--- src/rtl/wide_arith_sequencer_if.sv ---
// Request/response bus for wide_arith_sequencer.
//   master: issue side, drives in_valid/op/a/b and out_ready
//   slave : sequencer side, drives in_ready, out_valid, result and n/z/c/v
// Operands and result are 32*WORDS bits wide, least-significant word at bits [31:0].
interface wide_arith_sequencer_if #(
  parameter int unsigned WORDS = 2
);
  localparam int unsigned W = 32 * WORDS;

  logic         in_valid;
  logic         in_ready;
  logic [1:0]   op;
  logic [W-1:0] a;
  logic [W-1:0] b;
  logic         out_valid;
  logic         out_ready;
  logic [W-1:0] result;
  logic         n;
  logic         z;
  logic         c;
  logic         v;

  modport master (
    output in_valid, op, a, b, out_ready,
    input  in_ready, out_valid, result, n, z, c, v
  );

  modport slave (
    input  in_valid, op, a, b, out_ready,
    output in_ready, out_valid, result, n, z, c, v
  );
endinterface

--- src/rtl/wide_arith_sequencer.sv ---
// wide_arith_sequencer
//   Multi-word ADD/ADC/SUB/CMP engine. Operands of WORDS x 32 bits are
//   processed one word per cycle, least-significant first, through a single
//   shared 32-bit adder, chaining the carry between words. A persistent NZCV
//   flags register is updated when the top word completes.
// Ports
//   clk : clock, all state changes on the rising edge
//   rst : synchronous active-high reset
//   bus : slave side of wide_arith_sequencer_if
//         op 00 ADD, 01 ADC, 10 SUB, 11 CMP (CMP leaves result untouched)

// Shared 32-bit adder: s = x + (op ? ~y : y) + c_in, with rev swapping the
// operands (x,y) = (b,a) for reverse subtract. c_out is bit 32 of the sum.
module add_adcs_subs_rsbs (
  input  logic [31:0] a,
  input  logic [31:0] b,
  input  logic        op,
  input  logic        rev,
  input  logic        c_in,
  output logic [31:0] s,
  output logic        c_out
);
  logic [31:0] x;
  logic [31:0] y;

  always_comb begin
    x = rev ? b : a;
    y = rev ? a : b;
    {c_out, s} = {1'b0, x} + {1'b0, (op ? ~y : y)} + {32'd0, c_in};
  end
endmodule

module wide_arith_sequencer #(
  parameter int unsigned WORDS = 2
) (
  input logic                  clk,
  input logic                  rst,
  wide_arith_sequencer_if.slave bus
);
  localparam int unsigned W     = 32 * WORDS;
  localparam int unsigned IDX_W = (WORDS > 1) ? $clog2(WORDS) : 1;

  typedef enum logic [1:0] {
    IDLE,
    RUN,
    DONE
  } state_e;

  typedef enum logic [1:0] {
    OP_ADD = 2'b00,
    OP_ADC = 2'b01,
    OP_SUB = 2'b10,
    OP_CMP = 2'b11
  } op_e;

  state_e           state;
  op_e              op_q;
  logic [IDX_W-1:0] idx;
  logic [W-1:0]     a_sh;
  logic [W-1:0]     b_sh;
  logic [W-1:0]     shadow;
  logic [W-1:0]     result_q;
  logic             carry_q;
  logic             zacc;
  logic             in_ready_q;
  logic             out_valid_q;
  logic             n_q, z_q, c_q, v_q;

  logic [31:0]      sum;
  logic             c_out;
  logic             sub;
  logic             last;
  logic [W-1:0]     merged;
  logic             a31, b31, s31;
  logic             v_next;

  // Operands are shifted right one word per cycle, so the word under
  // work always sits in [31:0]; on the last cycle that is the top word,
  // whose MSBs feed the overflow computation.
  add_adcs_subs_rsbs u_adder (
    .a     (a_sh[31:0]),
    .b     (b_sh[31:0]),
    .op    (sub),
    .rev   (1'b0),
    .c_in  (carry_q),
    .s     (sum),
    .c_out (c_out)
  );

  always_comb begin
    sub    = (op_q == OP_SUB) || (op_q == OP_CMP);
    last   = (idx == IDX_W'(WORDS - 1));
    merged = shadow;
    merged[idx*32 +: 32] = sum;
    a31    = a_sh[31];
    b31    = b_sh[31];
    s31    = sum[31];
    if (sub) begin
      v_next = (a31 & ~b31 & ~s31) | (~a31 & b31 & s31);
    end else begin
      v_next = (a31 & b31 & ~s31) | (~a31 & ~b31 & s31);
    end
  end

  always_ff @(posedge clk) begin
    if (rst) begin
      state       <= IDLE;
      op_q        <= OP_ADD;
      idx         <= '0;
      a_sh        <= '0;
      b_sh        <= '0;
      shadow      <= '0;
      result_q    <= '0;
      carry_q     <= 1'b0;
      zacc        <= 1'b0;
      in_ready_q  <= 1'b1;
      out_valid_q <= 1'b0;
      n_q         <= 1'b0;
      z_q         <= 1'b0;
      c_q         <= 1'b0;
      v_q         <= 1'b0;
    end else begin
      case (state)
        IDLE: begin
          if (bus.in_valid) begin
            a_sh       <= bus.a;
            b_sh       <= bus.b;
            op_q       <= op_e'(bus.op);
            idx        <= '0;
            zacc       <= 1'b1;
            in_ready_q <= 1'b0;
            state      <= RUN;
            case (op_e'(bus.op))
              OP_ADD:  carry_q <= 1'b0;
              OP_ADC:  carry_q <= c_q;
              default: carry_q <= 1'b1;
            endcase
          end
        end
        RUN: begin
          shadow  <= merged;
          carry_q <= c_out;
          zacc    <= zacc & (sum == 32'd0);
          a_sh    <= a_sh >> 32;
          b_sh    <= b_sh >> 32;
          if (last) begin
            n_q <= s31;
            z_q <= zacc & (sum == 32'd0);
            c_q <= c_out;
            v_q <= v_next;
            if (op_q != OP_CMP) begin
              result_q <= merged;
            end
            idx         <= '0;
            out_valid_q <= 1'b1;
            state       <= DONE;
          end else begin
            idx <= idx + 1'b1;
          end
        end
        DONE: begin
          if (bus.out_ready) begin
            out_valid_q <= 1'b0;
            in_ready_q  <= 1'b1;
            state       <= IDLE;
          end
        end
        default: begin
          state       <= IDLE;
          in_ready_q  <= 1'b1;
          out_valid_q <= 1'b0;
        end
      endcase
    end
  end

  assign bus.in_ready  = in_ready_q;
  assign bus.out_valid = out_valid_q;
  assign bus.result    = result_q;
  assign bus.n         = n_q;
  assign bus.z         = z_q;
  assign bus.c         = c_q;
  assign bus.v         = v_q;
endmodule

--- src/flat_wrapper.sv ---
// flat-port wrapper written by rule: the top's interface ports become plain ports
module wide_arith_sequencer_flat 
#(
  parameter int unsigned WORDS = 2
)
  (clk, rst, bus_in_valid, bus_op, bus_a, bus_b, bus_out_ready, bus_in_ready, bus_out_valid, bus_result, bus_n, bus_z, bus_c, bus_v);
  wide_arith_sequencer_if #(.WORDS(WORDS)) bus_i ();
  input logic clk;
  input logic rst;
  input wire logic [$bits(bus_i.in_valid)-1:0] bus_in_valid;
  input wire logic [$bits(bus_i.op)-1:0] bus_op;
  input wire logic [$bits(bus_i.a)-1:0] bus_a;
  input wire logic [$bits(bus_i.b)-1:0] bus_b;
  input wire logic [$bits(bus_i.out_ready)-1:0] bus_out_ready;
  output wire logic [$bits(bus_i.in_ready)-1:0] bus_in_ready;
  output wire logic [$bits(bus_i.out_valid)-1:0] bus_out_valid;
  output wire logic [$bits(bus_i.result)-1:0] bus_result;
  output wire logic [$bits(bus_i.n)-1:0] bus_n;
  output wire logic [$bits(bus_i.z)-1:0] bus_z;
  output wire logic [$bits(bus_i.c)-1:0] bus_c;
  output wire logic [$bits(bus_i.v)-1:0] bus_v;
  assign bus_i.in_valid = bus_in_valid;
  assign bus_i.op = bus_op;
  assign bus_i.a = bus_a;
  assign bus_i.b = bus_b;
  assign bus_i.out_ready = bus_out_ready;
  assign bus_in_ready = bus_i.in_ready;
  assign bus_out_valid = bus_i.out_valid;
  assign bus_result = bus_i.result;
  assign bus_n = bus_i.n;
  assign bus_z = bus_i.z;
  assign bus_c = bus_i.c;
  assign bus_v = bus_i.v;
  wide_arith_sequencer #(.WORDS(WORDS)) u_core (.clk(clk), .rst(rst), .bus(bus_i));
endmodule
--- config.mk ---
export PLATFORM = ihp-sg13g2
export DESIGN_NAME = wide_arith_sequencer_flat
export DESIGN_NICKNAME = d
export VERILOG_FILES = /design/src/rtl/wide_arith_sequencer_if.sv /design/src/rtl/wide_arith_sequencer.sv /design/src/flat_wrapper.sv
export SDC_FILE = /design/constraint.sdc
export NUM_CORES = 1
export LEC_CHECK = 0
export ABC_AREA = 1
export BUFFER_PORTS_ARGS = -buffer_cell sg13g2_buf_2
export CAP_MARGIN = 30
export CORE_MARGIN = 22
export CORE_UTILIZATION = 60
export DETAILED_ROUTE_END_ITERATION = 8
export PLACE_DENSITY = 0.87
export SETUP_SLACK_MARGIN = 0.02
export SYNTH_ARGS = -nofsm -noshare
export SYNTH_HDL_FRONTEND = slang
export SYNTH_SLANG_ARGS = --single-unit
--- constraint.sdc ---
create_clock -name clk -period 4.9 [get_ports clk]
set_input_delay 0.98 -clock clk [delete_from_list [all_inputs] [get_ports clk]]
set_output_delay 0.98 -clock clk [all_outputs]
set_load 0.02 [all_outputs]
# Yosys cells after proc, flatten, opt, wreduce, memory -nomap -nowiden
# Cells that the tools add are included.
[word_totals]
ram_bits = 0
rom_bits = 0
reg_bits = 269
memories = 0
latchBits = 0
[op_classes]
muxes = 24
bitwise = 17
reduce_logical = 12
eq_ne = 9
n_addsub = 4
div = 0
magnitude_cmp = 0
shift = 2
mul = 0
[op_table]
columns = ["op", "count"]
rows = [
  ["one-hot mux 64 bit (2 select lines)", 2],
  ["2-to-1 mux 64 bit", 2],
  ["bitwise mux 64 bit", 1],
  ["variable shift 32 x 34 -> 64 bit, first input constant", 1],
  ["indexed part select 32 x 34 -> 64 bit", 1],
  ["negation 6 -> 34 bit", 1],
  ["adder 32 x 32 -> 33 bit", 1],
  ["adder 33 x 1 -> 33 bit", 1],
  ["zero test 32 bit", 1],
  ["2-to-1 mux 32 bit", 1],
  ["inverter 32 bit", 1],
  ["AND reduction 3 bit", 4],
  ["bitwise AND 1 bit", 9],
  ["2-to-1 mux 1 bit", 8],
  ["one-hot mux 1 bit (2 select lines)", 4],
  ["== test 2 bit, second input constant", 3],
  ["2-to-1 mux 2 bit", 3],
  ["inequality test 2 bit, second input constant", 3],
  ["one-hot mux 1 bit (3 select lines)", 2],
  ["one-hot mux 2 bit (3 select lines)", 1],
  ["AND reduction 2 bit", 3],
  ["inverter 1 bit", 5],
  ["== test 2 x 1 -> 1 bit, second input constant", 2],
  ["zero test 2 bit", 2],
  ["5 further kinds", 6],
]

# Logic depth before layout (Yosys ltp)
# Gate-level depths: netlist (run 1).
[depth]
depth_word = 9
depth_mapped = 36
mapped_depth_nobuf = 35

# Hierarchy
# Synthesis (run 1) repeated with hierarchy kept, for this count alone.
[hier_totals]
cells_unflattened = 1849
hier_area_um2 = 27420.4
[by_module_without_submodules]
columns = ["mod", "n_inst", "cells_each", "area_each_um2"]
rows = [
  ["wide_arith_sequencer", 1, 1329, 22654.0],
  ["add_adcs_subs_rsbs", 1, 520, 4766.4],
]

# Worst setup path after synthesis (run 1)
# No wires, ideal clock.
[synth_path]
kind = "register to register"
start = "register u_core.op_q[1]"
end = "register u_core.zacc"
path_buffers = 1
setup_slack_ns = 2.415
arrival_ns = 2.360
t_required_ns = 4.774
path_stages_with_launch = 32
cell_sequence = "dfrbpq_1 buf_16 xnor2_1 xnor2_1 o21ai_1 nand3_1 nand2_2 nand2_2 nand2_2 xor2_1 nand2_2 nor2_2 nand2_2 nor2_2 nand2_2 nor2_2 nand3_1 nor2_2 nand2_1 nor2_2 nand2_2 nor2_2 nand2_2 nor2_2 nand2_2 nor2_2 nand2_2 nor2_2 nand3_1 nor3_2 nand4_1 a21oi_1"
[synth_via]
elab_chain_len = 8
elab_cells_between_ends = 9
cone_classes = "2 x add/sub; 2 x eq/ne; 2 x mux; 1 x bitwise; 2 x reduce/logical"
[synth_rtl]
columns = ["item", "line", "rtl"]
rows = [
  ["from (decl)", "wide_arith_sequencer.sv:57", "op_e op_q;"],
  ["from (signal assigned)", "wide_arith_sequencer.sv:128", "op_q <= op_e'(bus.op);"],
  ["== test 2 bit", "wide_arith_sequencer.sv:91", "sub = (op_q == OP_SUB) || (op_q == OP_CMP);"],
  ["logical OR 1 bit *", "wide_arith_sequencer.sv:91", ""],
  ["2-to-1 mux 32 bit *", "wide_arith_sequencer.sv:29", "{c_out, s} = {1'b0, x} + {1'b0, (op ? ~y : y)} + {32'd0, c_in};"],
  ["adder 32 x 32 -> 33 bit *", "wide_arith_sequencer.sv:29", ""],
  ["adder 33 x 1 -> 33 bit *", "wide_arith_sequencer.sv:29", ""],
  ["zero test 32 bit *", "wide_arith_sequencer.sv:143", "zacc <= zacc & (sum == 32'd0);"],
  ["bitwise AND 1 bit *", "wide_arith_sequencer.sv:143", ""],
  ["one-hot mux 1 bit (2 select lines) *", "wide_arith_sequencer.sv:123", "case (state)"],
  ["to (signal assigned)", "wide_arith_sequencer.sv:143", ""],
  ["to (decl)", "wide_arith_sequencer.sv:64", "logic zacc;"],
]
# Every way passes the cells marked *; elsewhere a longest branch is shown, timed or not.
# A chain may end at the register's enable or synchronous reset.

# Final worst setup path (run 1)
# Same ends and word-level chain as after synthesis.

==> impl_metrics.yaml, run 1 <==
status:
  outcome: "completed"
routing:
  num_vias: 10700
  drt_iter0_markers: 521
  antenna_left: 0
  first_pass_iters: 4
  wire_per_inst_um: 23.7
  drcViolationCount: 0
  vias_per_cell: 5.47
  wl_um: 46100
worst_setup_path:
  crit_required_ps: 5060
  crit_fanout: 8
  cp_common_cell: "nor2_2"
  crit_path_top_delay_cell: "dfrbpq_1"
  cp_slowest_stage_delay_ps: 290
  path_buf_inv: 1
  crit_type: "reg2reg"
  start_kind: "flop"
  cp.arrival_ps: 3240
  worstSetupEndpointType: "flop"
  crit_start: "u_core.op_q[1]"
  reg2reg_from: "u_core.op_q[1]"
  crit_family: "simple AND/OR/NAND/NOR gates"
timing:
  worst_pin_slew_ps: 452
  fmax_ghz: 0.324
  fin_skew_ps: 9.54
  fin_crit_sh_pct: 63.0
  drv_fanout: 0
  hold_viol: 0
  fin_crit_ps: 3090
  rsz0062_at_grt: "no"
  slew_violations: 0
  setup-tns-final_ps: 0
  setup_viol: 0
  slew_headroom_pct: 82.0
yosys:
  syn_inst: 1434
  yosys_warnings: 1
  synth_area_mm2: 0.0219
  synth_compound_area_share_pct: 20.1
  synth_area_leaders: "dfrbpq_1 (53%), a21oi_1 (11%), o21ai_1 (6.2%)"
  yosys.area.top_type_share_pct: 52.9
  synth_seq_cells: 237
  yosysUniqueCellTypes: 25
  synthMuxAreaShare_pct: 0
  synth_comb_area_leader: "compound AO/OA/AOI/OAI gates"
  synth_xor_area_share_pct: 3.57
  avgSynthCellArea_um2: 15.3
  yosysSeqAreaShare_pct: 52.9
  synth_top_area_cell: "dfrbpq_1"
  synth_simple_gate_area_share_pct: 16.9
grt:
  grt_pass1_vias: 10900
  grtUsagemetal2_pct: 25.7
  metal3_usage_pct: 18.9
  grt_util_metal4_pct: 0.0798
  grt-busiest-layer: "Metal2"
  grt_max_degree: 9
  antenna_found_initial: 0
  grt_overflow: 0
  grt_usage_pct: 11.0
  grt_pass1_wl_um: 71400
clock_network:
  clk_latency_ps: 290
  root_buffer: "buf_8"
  htree_levels: 3
  cts_tree: "done"
  path_clk_slew_ps: 30
  cts-buffers-inserted: 39
  postCtsHoldBufs: 0
  clock_sinks: 237
  cts_setup_buffers: 0
  cts_resized: 0
  cts_buffer_depth: 3
final_layout:
  area_delta_synth_final_pct: 24.8
  drive_gt1_share_pct: 15.8
  fillCellCount: 1560
  final_util_pct: 75.8
  antennaDiodeCount: 0
  nets: 2081
  finalNonFillerCells: 1948
floorplanning:
  dieArea_mm2: 0.0553
  die_w_um: 235
  io_pins: 204
  taps: 0
  die_h_um: 235
  coreArea_mm2: 0.0361
  rows: 50
  start_util_pct: 60.8
power_and_ir_drop:
  vdd_drop_max_mv: 8.52
  p_leak_uw: 0.723
  p_per_area_mw_per_mm2: 187
min_path:
  hp-start: "u_core.bus.in_ready"
  min_path_type: "reg2reg"
placement:
  numPortBuffers: 203
  place_congestion: 0.574
  dp.final_hpwl_um: 36800
  placedCellCount: 1906
run:
  drv_cap: 0
registers in the layout, summed over array words and instances, names as in the netlist:
signal	cells
u_core.a_sh	64
u_core.b_sh	64
u_core.bus.result	64
u_core.shadow	32
u_core.op_q	2
u_core.state	2
u_core.bus.c	1
u_core.bus.in_ready	1
u_core.bus.n	1
u_core.bus.out_valid	1
u_core.bus.v	1
u_core.bus.z	1
u_core.carry_q	1
u_core.idx	1
u_core.zacc	1
cells in the mapped netlist:
| master | instances |
|---|---|
| a21oi_1 | 256 |
| dfrbpq_1 | 237 |
| o21ai_1 | 150 |
| nor2_1 | 139 |
| nand2_1 | 133 |
| inv_1 | 120 |
| buf_1 | 98 |
| nor2b_1 | 79 |
| a22oi_1 | 65 |
| nand2_2 | 49 |
| xor2_1 | 38 |
| nand3_1 | 24 |
| xnor2_1 | 16 |
| nor2_2 | 10 |
| and2_1 | 6 |
| nand2b_1 | 5 |
| a21oi_2 | 1 |
| buf_16 | 1 |
| buf_2 | 1 |
| nand3b_1 | 1 |
| nand4_1 | 1 |
| nor2b_2 | 1 |
| nor3_1 | 1 |
| nor3_2 | 1 |
| tiehi | 1 |
per-layer routing:
metal | wire [um] | share of wire [%]
Metal2 | 23200 | 50
Metal3 | 22000 | 48
Metal4 | 883 | 1.9
Metal5 | 0 | 0
worst register-to-register path, delay by kind of cell, from the launching register on:
kind                      cells  stage delay, ps
DFF                           1             290
xor gates and xnor gates      2             380
AOI/OAI and AO/OA             4             420
buffers and inverters         1             230
and+or+nand+nor              24            1650
cells in the final DEF, fill, tap and decap left out, drive strengths merged:
master  instances
nor3            2
a22oi          65
nand2b          5
nand3          24
nand3b          1
o21ai         150
and2            6
nor2          149
inv           120
a21oi         257
tiehi         237
xor2           38
xnor2          16
dfrbpq        237
buf           378
nand4           1
nand2         182
nor2b          80
through the flow:
stage | power [uW] | area (um2) | hold WS [ps] | setup WS (ps)
floorplan | 3290 | 23700 | 266 | 2410
global placement | 3450 | 25700 | 276 | 1900
detailed placement | 3470 | 25700 | 281 | 1810
CTS | 5120 | 27400 | 294 | 1800
global route | 5290 | 27400 | 306 | 1450
finish | 5120 | 27400 | 296 | 1810
layout make-up:
class | instances | area (um2) | share of cell area, %
Sequential cell | 237 | 11600 | 42.4
Multi-Input combinational cell | 976 | 8900 | 32.5
Timing Repair Buffer | 336 | 2810 | 10.3
Tie cell | 237 | 1720 | 6.28
Clock buffer | 42 | 1690 | 6.16
Inverter | 120 | 653 | 2.39
cells by family (layout without fill, tap and decap cells):
kind of cell,count (synthesis),after routing
other,1,237
AOI/OAI and AO/OA,472,472
DFF,237,237
buffers and inverters,220,498
xor gates and xnor gates,54,54
and+or+nand+nor,450,450
final timing paths:
kind	to	slack (ps)	cells past startpoint
max	u_core.zacc	1810	31
min	u_core.bus.in_ready	300	2
max reg2reg	u_core.zacc	1810	31
min reg2reg	u_core.bus.in_ready	300	2
power breakdown:
group / switching [uW] / internal (uW) / total (uW)
Sequential: 57.7 / 2780 / 2840
Combinational: 405 / 220 / 625
Clock: 557 / 1100 / 1650
Power figures use the tool's default switching activity.
==> run 2, diff against run 1 <==
--- a/config.mk
+++ b/config.mk
@@ -9,9 +9,9 @@
 export BUFFER_PORTS_ARGS = -buffer_cell sg13g2_buf_2
 export CAP_MARGIN = 30
 export CORE_MARGIN = 22
-export CORE_UTILIZATION = 60
+export CORE_UTILIZATION = 56
 export DETAILED_ROUTE_END_ITERATION = 8
-export PLACE_DENSITY = 0.87
+export PLACE_DENSITY = 0.81
 export SETUP_SLACK_MARGIN = 0.02
 export SYNTH_ARGS = -nofsm -noshare
 export SYNTH_HDL_FRONTEND = slang
==> constraint.sdc (replaced) <==
create_clock -name clk -period 3.2 [get_ports clk]
set_input_delay 0.64 -clock clk [delete_from_list [all_inputs] [get_ports clk]]
set_output_delay 0.64 -clock clk [all_outputs]
set_load 0.02 [all_outputs]
==> impl_metrics.yaml, run 2 (synthesized netlist as in run 1, its figures left out) <==
routing:
  first_pass_iters: 5
  vias_per_cell: 5.41
  drcViolationCount: 0
  wl_um: 45500
  antenna_left: 0
  num_vias: 10600
  drt_iter0_markers: 556
  wire_per_inst_um: 23.3
clock_network:
  root_buffer: "buf_8"
  cts_buffer_depth: 3
  clock_sinks: 237
  postCtsHoldBufs: 0
  cts-buffers-inserted: 39
  path_clk_slew_ps: 30
  cts_tree: "done"
  clk_latency_ps: 290
  htree_levels: 3
power_and_ir_drop:
  vdd_drop_max_mv: 9.56
  power.share.clock_pct: 32.3
  power.internal_uw: 6280
  p_leak_uw: 0.867
  netSwitchingFraction_pct: 20.0
  fin_total_pwr_uw: 7860
  pwr-share-comb_pct: 12.3
  power_frac_seq_pct: 55.3
  p_per_area_mw_per_mm2: 286
  switching_power_uw: 1570
grt:
  grt_pass1_vias: 10900
  grt_overflow: 0
  antenna_found_initial: 0
  grt_usage_pct: 10.2
  grt_pass1_wl_um: 70600
  grt_max_degree: 9
worst_setup_path:
  start_kind: "flop"
  crit_path_top_delay_cell: "dfrbpq_1"
  worstSetupEndpointType: "flop"
  crit_fanout: 8
  crit_type: "reg2reg"
  cp_slowest_stage_delay_ps: 260
  reg2reg_from: "u_core.op_q[1]"
  timing.rr.end: "u_core.zacc"
  crit_required_ps: 3360
  cp_common_cell: "nand2_2"
  reg2reg_slack_ps: 320
  cp.arrival_ps: 3050
  ff2ff_path_depth: 29
  crit_start: "u_core.op_q[1]"
placement:
  dp.final_hpwl_um: 36600
  place_ws_ps: 165
  numPortBuffers: 203
  place_congestion: 0.563
timing:
  fin_crit_ps: 2880
  drv_fanout: 0
  rsz0062_at_grt: "no"
  hold_slack_ps: 294
  hold_viol: 0
  fin_ws_ps: 317
  worst_pin_slew_ps: 437
  slew_headroom_pct: 82.6
  fin_crit_sh_pct: 90.1
  fmax_ghz: 0.347
  setup_viol: 0
  slew_violations: 0
  fin_skew_ps: 12.0
  setup-tns-final_ps: 0
floorplanning:
  dieArea_mm2: 0.0585
  taps: 0
  start_util_pct: 56.4
  die_h_um: 242
  die_w_um: 242
  coreArea_mm2: 0.0389
  io_pins: 204
  rows: 52
min_path:
  min_path_type: "reg2reg"
  worstHoldEndpoint: "u_core.op_q[0]"
  hold_path_depth: 2
  hp-start: "u_core.op_q[0]"
final_layout:
  area_delta_synth_final_pct: 25.1
  drive_gt1_share_pct: 15.8
  final_common_cell: "a21oi_1"
  mostFrequentLayoutCells: "a21oi_1 (256), dfrbpq_1 (237), tiehi (237), buf_2 (205), o21ai_1 (150)"
  antennaDiodeCount: 0
  nets: 2088
  fillCellCount: 1882
  final_util_pct: 70.6
status:
  outcome: "completed"
run:
  drv_cap: 0
-- run 2: cell types whose count changed in the layout (fill, tap and decap cells not counted), sizes merged --
cell  change
buf       +7
-- run 2: per-stage QoR --
stage,area [um2],std cells
finish,27400,1955
global route,27400,1955
CTS,27400,1954
detailed placement,25700,1912
global placement,25700,1912
floorplan,23700,1670
-- run 2: critical path, delay by kind of cell (launching register included) --
family	cells	cell delay, ps
buffers and inverters	2	350
XOR/XNOR	3	560
flip-flops	1	260
AO/OA/AOI/OAI	1	90
AND/OR/NAND/NOR	23	1500
-- run 2: layout make-up --
type	instances	area, um2	area share (%)
timing repair buffer	343	2860	10.4
multi-input combinational	976	8900	32.4
inverter	120	653	2.38
clock buffer	42	1690	6.15
tie	237	1720	6.27
sequential	237	11600	42.3
-- run 2: repair_timing --
action | CTS | global route
endpoints found under the setup margin | 0 | 2
endpoints found under the hold margin | 0 | 0
setup buffers | 0 | 1
gates resized for setup | 0 | 2
-- run 2: layer usage --
metal / part of all wire [%] / up-vias / routed length (um) / global-route usage (%)
Metal5: 0 / - / 0 / 0
Metal4: 1.9 / 0 / 873 / 0
Metal3: 48 / 165 / 21800 / 17.6
Metal2: 50 / 4664 / 22800 / 23.8
Metal1: - / 5749 / - / -
-- run 2: how the worst max path moves through the flow --
stage                     slack [ps]          end  depth (start not counted)
after CTS                        150  u_core.zacc                         29
after global placement           270  u_core.zacc                         31
after detailed placement         160  u_core.zacc                         29
final                            320  u_core.zacc                         29
after floorplan                  710  u_core.zacc                         31
after global routing              30  u_core.zacc                         30
-- run 2: power groups by stage --
stage	clock [uW]	sequential [uW]	combinational, uW
3_5_place_dp	0	4380	949
2_1_floorplan	0	4360	674
3_3_place_gp	0	4370	923
6_report	2540	4350	968
4_1_cts	2560	4350	957
5_1_grt	2670	4360	1090
